### config.mk
export PLATFORM = asap7
export DESIGN_NAME = sipo
export DESIGN_NICKNAME = d
export VERILOG_FILES = /design/src/rtl/sipo.sv
export SDC_FILE = /design/constraint.sdc
export NUM_CORES = 1
export LEC_CHECK = 0
export BUFFER_PORTS_ARGS = -buffer_cell BUFx3_ASAP7_75t_R
export CORE_MARGIN = 1
export CORE_UTILIZATION = 27
export CORNER = BC
export DETAILED_ROUTE_END_ITERATION = 6
export GPL_TIMING_DRIVEN = 0
export HOLD_SLACK_MARGIN = 10.0
export PLACE_DENSITY = 0.5
export SLEW_MARGIN = 20
export SYNTH_ARGS = -nofsm -noshare
export SYNTH_HDL_FRONTEND = slang
export SYNTH_SLANG_ARGS = --single-unit
### constraint.sdc
# times in ps, capacitances in fF
create_clock -name clk -period 140 [get_ports clk]
set_clock_uncertainty 5 [all_clocks]
set_input_delay 7 -clock clk [delete_from_list [all_inputs] [get_ports clk]]
set_output_delay 7 -clock clk [all_outputs]
set_load 1 [all_outputs]
### src/rtl/sipo.sv
// Serial-in parallel-out deserializer feeding a transparent word latch.
// Collects WIDTH bits per word and emits the word with a one-cycle le pulse.
module sipo #(
  parameter int WIDTH     = 8,
  parameter bit MSB_FIRST = 1'b1,
  parameter int CW        = $clog2(WIDTH)
) (
  input  logic             clk,
  input  logic             rst_n,
  input  logic             sdi,
  input  logic             sdi_en,
  input  logic             clr,
  output logic [WIDTH-1:0] data,
  output logic             le,
  output logic [CW-1:0]    count,
  output logic             busy
);

  logic [WIDTH-1:0] sr_q,    sr_d;
  logic [CW-1:0]    count_q, count_d;
  logic [WIDTH-1:0] data_q,  data_d;
  logic             le_q,    le_d;
  logic [WIDTH-1:0] sr_next_s;
  logic             last_s;

  // Shift direction decides which end of the word the first bit ends up in.
  always_comb begin
    if (MSB_FIRST) begin
      sr_next_s = {sr_q[WIDTH-2:0], sdi};
    end else begin
      sr_next_s = {sdi, sr_q[WIDTH-1:1]};
    end
    last_s = (count_q == CW'(WIDTH - 1));
  end

  // Next-state logic: clr beats sdi_en; le only rises on a word-complete edge.
  always_comb begin
    sr_d    = sr_q;
    count_d = count_q;
    data_d  = data_q;
    le_d    = 1'b0;
    if (clr) begin
      sr_d    = {WIDTH{1'b0}};
      count_d = {CW{1'b0}};
    end else if (sdi_en) begin
      sr_d = sr_next_s;
      if (last_s) begin
        count_d = {CW{1'b0}};
        data_d  = sr_next_s;
        le_d    = 1'b1;
      end else begin
        count_d = count_q + CW'(1);
      end
    end else begin
      sr_d    = sr_q;
      count_d = count_q;
    end
  end

  // State registers with synchronous active-low reset.
  always_ff @(posedge clk) begin
    if (!rst_n) begin
      sr_q    <= {WIDTH{1'b0}};
      count_q <= {CW{1'b0}};
      data_q  <= {WIDTH{1'b0}};
      le_q    <= 1'b0;
    end else begin
      sr_q    <= sr_d;
      count_q <= count_d;
      data_q  <= data_d;
      le_q    <= le_d;
    end
  end

  assign data  = data_q;
  assign le    = le_q;
  assign count = count_q;
  assign busy  = (count_q != {CW{1'b0}});

endmodule

# Yosys cells after proc, flatten, opt, wreduce, memory -nomap -nowiden
# Index checks and enable logic that the tools add are counted.
# Widths: inputs -> output; s select.
# classes
bitwise	3
reduce_logical	4
add_sub_neg	1
muxes	2
eq_ne	1
# ops
operator	count
$add 3x1->3 const B	1
$eq 3x3->1 const B	1
$mux 3	1
$not 1->1	3
$reduce_and 3->1	1
$reduce_bool 3->1	1
$reduce_or 3->1	1
$reduce_or 2->1	1
$mux 1	1
# totals
out_inout_bits	13
word_cells	15
reg_bits	19
input_bits	5

# Depth between registers and ports, before layout
# Gate-level depths: netlist of the first run.
# logic_depth
word_depth	2
ltp_mapped	5
ltp_nobuf	3

# Worst setup path after synthesis of the first run
# No wires, ideal clock.
# synth_timing
path_kind	register -> register
start	reg count_q[1], in the netlist count[1]
end	reg data_q[0], in the netlist data[0]
period_less_slack_ps	141.3
setup_ps	10.1
stages_incl_launch_ff	4
n_path_buf	0
slack_ps	-1.3
t_arrival_ps	126.2
required_ps	124.9
cell_sequence	DFFHQNx1 OR2x6 OR5x1 OA211x2
# synth_via
elab_chain_len	2
# synth_rtl
item	line_no	source
start: declaration	20	logic [CW-1:0] count_q, count_d;
start signal: assignment	64	count_q <= {CW{1'b0}};
start signal: assignment	69	count_q <= count_d;
$eq 3x3->1	33	last_s = (count_q == CW'(WIDTH - 1));
$reduce_and 3->1 (no source line)	--	
end signal: assignment	65	data_q <= {WIDTH{1'b0}};
end signal: assignment	70	data_q <= data_d;
end: declaration	21	logic [WIDTH-1:0] data_q, data_d;
# Every way passes these cells.
# A chain may end at the register's enable or synchronous reset.

# Worst setup path after layout of the first run
# Ends and elaborated chain as after synthesis.

==> results.json, run 1 <==
{
  "criticalPathCategory": "flop to flop",
  "dr.pass1.iters": 2,
  "routedWlPerCell_um": 1.33,
  "synth_nets": 94,
  "path_max_fanout": 6,
  "syn_area_um2": 12.0,
  "crit_slowest_cell": "DFFHQNx2",
  "wl_m2_um": 96,
  "vias": 857,
  "power_density_nw_per_um2": 22000,
  "timing.final.ws_setup_ps": 0.00626,
  "rsz0062_at_grt": "yes",
  "min_period_over_period_pct": 100,
  "period_needed_ps": 140,
  "ant_nets": 0,
  "num_antenna_cells": 0,
  "hold_viol": 0,
  "syn_area_per_cell_um2": 0.134,
  "setup_viol_count_final": 0,
  "timing.hold.ws_ps": 11.6,
  "root_buffer": "BUFx2",
  "hp-class": "input pin to flop",
  "io_pins": 18,
  "worst_path_largest_cell_delay_ps": 54,
  "grt_pass1_wl_um": 368,
  "wirelength_um": 225,
  "dp.final_hpwl_um": 166,
  "yosysSeqAreaShare_pct": 46.3,
  "final_nets": 127,
  "yosysWarnings": 1,
  "start_kind": "flop",
  "pre_cts_slack_ps": -6.04,
  "yosysTopAreaCell": "DFFHQNx1",
  "place_area_um2": 14.8,
  "dieArea_um2": 75.0,
  "clk_path_buf_depth": 2,
  "initial_core_util_pct": 28.0,
  "instances_no_fill": 169,
  "clkTransAtPathRegs_ps": 24,
  "wl_m3_um": 103,
  "die_w_um": 8.66,
  "r2r_cells": 3,
  "final_area_um2": 16.1,
  "max_freq_mhz": 7140,
  "netlist_top_cells_area": "DFFHQNx1 46%, OA211x2 16%, OR5x1 7.8%",
  "gp_congestion": 0.476,
  "final.setup.tns_ps": 0,
  "die_h_um": 8.66,
  "port_buffers": 16,
  "critPathRequiredTime_ps": 169,
  "cts_made_buffers": 3,
  "drive_above_1_share_pct": 50.4,
  "synthDistinctLibCells": 19,
  "drt-initial-drc-count": 10,
  "clkSinkCount": 19,
  "synthCells": 89,
  "core_um2": 42.7,
  "dr_wl_m4_um": 12,
  "syn_to_final_growth_pct": 34.2,
  "via_per_inst": 5.07,
  "run_status": "finished clean",
  "htreeDepth": 1,
  "cp-end-kind": "flop",
  "grt-ovfl-total": 0,
  "cap_violations": 0,
  "cts_tree": "done",
  "worst_pin_slew_ps": 30.7,
  "cp_cell_sequence": "OR2x6 -> OR5x1 -> OA211x2",
  "cp.arrival_ps": 169,
  "ys_ff_latch": 19,
  "regToRegSetupSlack_ps": 0.006,
  "grt_usage_pct": 3.91,
  "grt_max_degree": 11,
  "row_count": 24,
  "relSlewSlack_pct": 90.4,
  "synth_top_area_share_pct": 46.3,
  "vdd_drop_max_v": 0.00330,
  "dp.cells": 153,
  "grt_pass1_vias": 879,
  "clock_latency_ps": 34,
  "finalMaxSlewViolations": 0,
  "drc_errors": 0,
  "power_leakage_nw": 10.5,
  "hold_depth": 4
}
==> timing repair <==
action	in CTS	in global routing
hold endpoints to repair	16	0
setup buffers	2	1
gates cloned	1	0
hold buffers	8	0
pin swaps	4	14
resized for setup	5	0
setup endpoints to repair	9	9
==> cells in the final DEF, fill, tap and decap left out, drive strengths merged <==
cell | synthesis | final
AND2 | 1 | 1
AND3 | 3 | 3
AND4 | 2 | 2
AO21 | 1 | 1
AO31 | 1 | 1
BUF | 4 | 35
DFFHQN | 19 | 19
INV | 22 | 22
NAND2 | 7 | 7
NOR2 | 1 | 1
OA21 | 1 | 1
OA211 | 16 | 16
OR2 | 1 | 2
OR3 | 2 | 2
OR5 | 8 | 8
==> kinds of logic after synthesis <==
logic type	after synthesis	share of synthesized area, %
AOI/OAI and AO/OA	19	19.1
DFF	19	46.3
and+or+nand+nor	25	21.2
buffers and inverters	26	13.4
==> per-stage QoR <==
stage               total power [mW]  util (%)
finish                         0.354      37.6
global placement               0.253      34.6
CTS                            0.356      37.4
global route                   0.363      37.6
floorplan                      0.243         -
detailed placement             0.253      34.6
==> cell type report <==
cell class / count / area (um^2)
inverters: 22 / 1.06
fillers: 235 / 26.6
flip-flops and latches: 19 / 5.57
multi-input cells: 45 / 4.93
clock buffers: 4 / 0.292
well taps: 48 / 1.40
plain buffers: 4 / 0.569
repair buffers: 27 / 2.25
==> sequential cells by signal (all words and copies together), names as in the netlist <==
| name | flops |
|---|---|
| data | 8 |
| count | 3 |
| sr_q | 7 |
| le | 1 |
==> cell usage after synthesis <==
master     n
INVx1     20
DFFHQNx1  19
OA211x2   16
OR5x1      8
NAND2x1    7
AND3x1     3
AND4x1     2
BUFx2      2
OR3x1      2
AND2x2     1
AO21x1     1
AO31x2     1
BUFx12f    1
BUFx6f     1
INVx2      1
INVx6      1
NOR2x1     1
OA21x2     1
OR2x6      1
==> path summary, 6_finish.rpt <==
kind                          from              endpoint
max          count[1]$_SDFFE_PP0P_  data[0]$_SDFFE_PN0P_
min reg2reg   data[5]$_SDFFE_PN0P_  data[5]$_SDFFE_PN0P_
min                         sdi_en  sr_q[4]$_SDFFE_PP0P_
max reg2reg  count[1]$_SDFFE_PP0P_  data[0]$_SDFFE_PN0P_
==> power breakdown <==
| group | leakage, nW | internal, mW | switching [mW] |
|---|---|---|---|
| combinational | 7.12 | 0.0212 | 0.0205 |
| sequential | 3.21 | 0.207 | 0.00254 |
| clock | 0.174 | 0.0383 | 0.0642 |
==> metal layers <==
| metal | track usage (%) | share of wire [%] |
|---|---|---|
| M7 | 0 | 0 |
| M2 | 7.96 | 43 |
| M3 | 7.55 | 46 |
| M4 | 1.25 | 5.3 |
| M5 | 2.34 | 5.3 |
| M6 | 0 | 0 |
==> worst max-delay path: cells and delay by family, from the launching register on <==
| family | cells | cell delay [ps] |
|---|---|---|
| flops | 1 | 54 |
| simple gates | 2 | 53 |
| compound gates | 1 | 27 |
Note: power is estimated with default switching activity, not from simulation.
==> run 2, diff against run 1 <==
--- a/config.mk
+++ b/config.mk
@@ -12,7 +12,7 @@
 export DETAILED_ROUTE_END_ITERATION = 6
 export GPL_TIMING_DRIVEN = 0
 export HOLD_SLACK_MARGIN = 10.0
-export PLACE_DENSITY = 0.5
+export PLACE_DENSITY_LB_ADDON = 0.12
 export SLEW_MARGIN = 20
 export SYNTH_ARGS = -nofsm -noshare
 export SYNTH_HDL_FRONTEND = slang
==> run 2 against run 1 <==
  * The flow now finishes with violations (setup timing)
  * Final cell count did not move
  * Critical endpoint is now data[2]$_SDFFE_PN0P_
  * Clock power about the same
  * Maximum frequency shrank 1.2%
  * Largest cell class unchanged
  * Clock-buffer cell count unchanged
  * Global-route usage grew 0.15 points
  * First-iteration DRC count is 10% higher
  * Hold slack lost 0.93 ps
  * Register-to-register slack lost 2 ps
  * Flip-flop and latch count did not move
  * Worst setup slack got worse by 1.6 ps
  * Cell area unchanged
==> results.json, run 2 (same netlist as run 1, synthesis figures left out) <==
{
  "run_status": "finished, violations left",
  "violations": "setup timing",
  "drc_errors": 0,
  "initial_core_util_pct": 28.0,
  "worst_path_largest_cell_delay_ps": 54,
  "fin_total_pwr_mw": 0.356,
  "dp.final_hpwl_um": 164,
  "wirelength_um": 232,
  "vias": 902,
  "min_period_over_period_pct": 101,
  "period_needed_ps": 142,
  "largest_register_ffs": 8,
  "grt_usage_pct": 4.06,
  "final_area_um2": 16.1,
  "finalMaxSlewViolations": 0,
  "cp-end-kind": "flop",
  "drt-initial-drc-count": 11,
  "regArea_um2": 5.57,
  "row_count": 24,
  "timing.final.ws_setup_ps": -1.64,
  "hold_viol": 0,
  "die_h_um": 8.66,
  "worst_pin_slew_ps": 29.2,
  "grt_pass1_vias": 881,
  "dieArea_um2": 75.0,
  "vdd_drop_max_v": 0.00431,
  "relSlewSlack_pct": 90.9,
  "io_pins": 18,
  "cts_made_buffers": 3,
  "max_freq_mhz": 7060,
  "via_per_inst": 5.34,
  "port_buffers": 16,
  "grt_max_degree": 11,
  "final_cell_mix": "20 x INVx1, 20 x BUFx3, 17 x DFFHQNx1",
  "fillerInstances": 226,
  "ant_nets": 0,
  "critPathRequiredTime_ps": 169,
  "gp_congestion": 0.482,
  "power_density_nw_per_um2": 22200,
  "power_leakage_nw": 10.5,
  "crit_slowest_cell": "DFFHQNx2",
  "multi_input_area_um2": 4.93,
  "pre_cts_slack_ps": -6.41,
  "clkSinkCount": 19,
  "die_w_um": 8.66,
  "cp_cell_sequence": "OR2x6 -> OR5x1 -> OA211x2",
  "path_max_fanout": 6,
  "cts_tree": "done",
  "final_nets": 127,
  "cp.arrival_ps": 171,
  "clock_latency_ps": 34,
  "dr.pass1.iters": 2,
  "clk_path_buf_depth": 2,
  "clkTransAtPathRegs_ps": 25,
  "core_um2": 42.7,
  "grt-ovfl-total": 0,
  "root_buffer": "BUFx2",
  "syn_to_final_growth_pct": 34.2,
  "cap_violations": 0,
  "drive_above_1_share_pct": 50.4,
  "routedWlPerCell_um": 1.37,
  "place_area_um2": 14.8,
  "rsz0062_at_grt": "yes",
  "num_antenna_cells": 0,
  "htreeDepth": 1,
  "criticalPathCategory": "flop to flop",
  "setup_viol_count_final": 4,
  "hp-class": "input pin to flop",
  "final.setup.tns_ps": -4.26,
  "start_kind": "flop",
  "timing.hold.ws_ps": 10.7,
  "grt_pass1_wl_um": 389
}
[run 2: cell counts in the layout (fill, tap and decap cells not counted)]
Identical to the previous run, type by type.
[run 2: repair_timing]
action                                 in CTS  in global routing
resized for setup                           3                  2
cloned                                      0                  1
hold buffers                                8                  0
pin swaps                                   3                  8
setup endpoints to repair                   9                  9
endpoints found under the hold margin      16                  0
setup buffers                               2                  1
[run 2: final timing paths]
kind                         startpoint              endpoint  cells after the start  slack, ps
setup / recovery  count[1]$_SDFFE_PP0P_  data[2]$_SDFFE_PN0P_                      3         -2
hold / removal                   sdi_en  sr_q[5]$_SDFFE_PP0P_                      4         11
hold reg to reg    data[5]$_SDFFE_PN0P_  data[5]$_SDFFE_PN0P_                      2         47
setup reg to reg  count[1]$_SDFFE_PP0P_  data[2]$_SDFFE_PN0P_                      3         -2
[run 2: worst max-delay path, delay by kind of cell, from the launching register on]
kind / cells / cell delay, ps
flops: 1 / 54
compound gates: 1 / 26
simple gates: 2 / 55
[run 2: area by class of cell]
type / count / area share (%)
Sequential cell: 19 / 34.7
Clock buffer: 4 / 1.81
Multi-Input combinational cell: 45 / 30.7
Inverter: 22 / 6.62
Buffer: 4 / 3.54
Timing Repair Buffer: 27 / 14.0
Tap cell: 48 / 8.71
[run 2: power breakdown]
group	leakage [nW]	total (mW)	internal [mW]	switching (mW)
clock network	0.174	0.104	0.0383	0.0656
registers	3.21	0.210	0.207	0.00253
logic	7.13	0.0426	0.0218	0.0208
[run 2: routing by layer]
layer / track usage [%] / part of all wire (%) / wire length [um] / vias up
M5: 2.17 / 5.6 / 13 / 0
M7: 0 / 0 / 0 / -
M3: 7.76 / 48 / 111 / 31
M2: 8.73 / 43 / 99 / 480
M6: 0 / 0 / 0 / 0
M1: - / - / - / 374
M4: 1.14 / 3.4 / 8 / 17
[run 2: stage by stage]
stage / instances / utilization (%)
after global routing: 169 / 37.6
after detailed placement: 153 / 34.6
after floorplan: 89 / -
after global placement: 153 / 34.6
after CTS: 167 / 37.2
final: 169 / 37.6
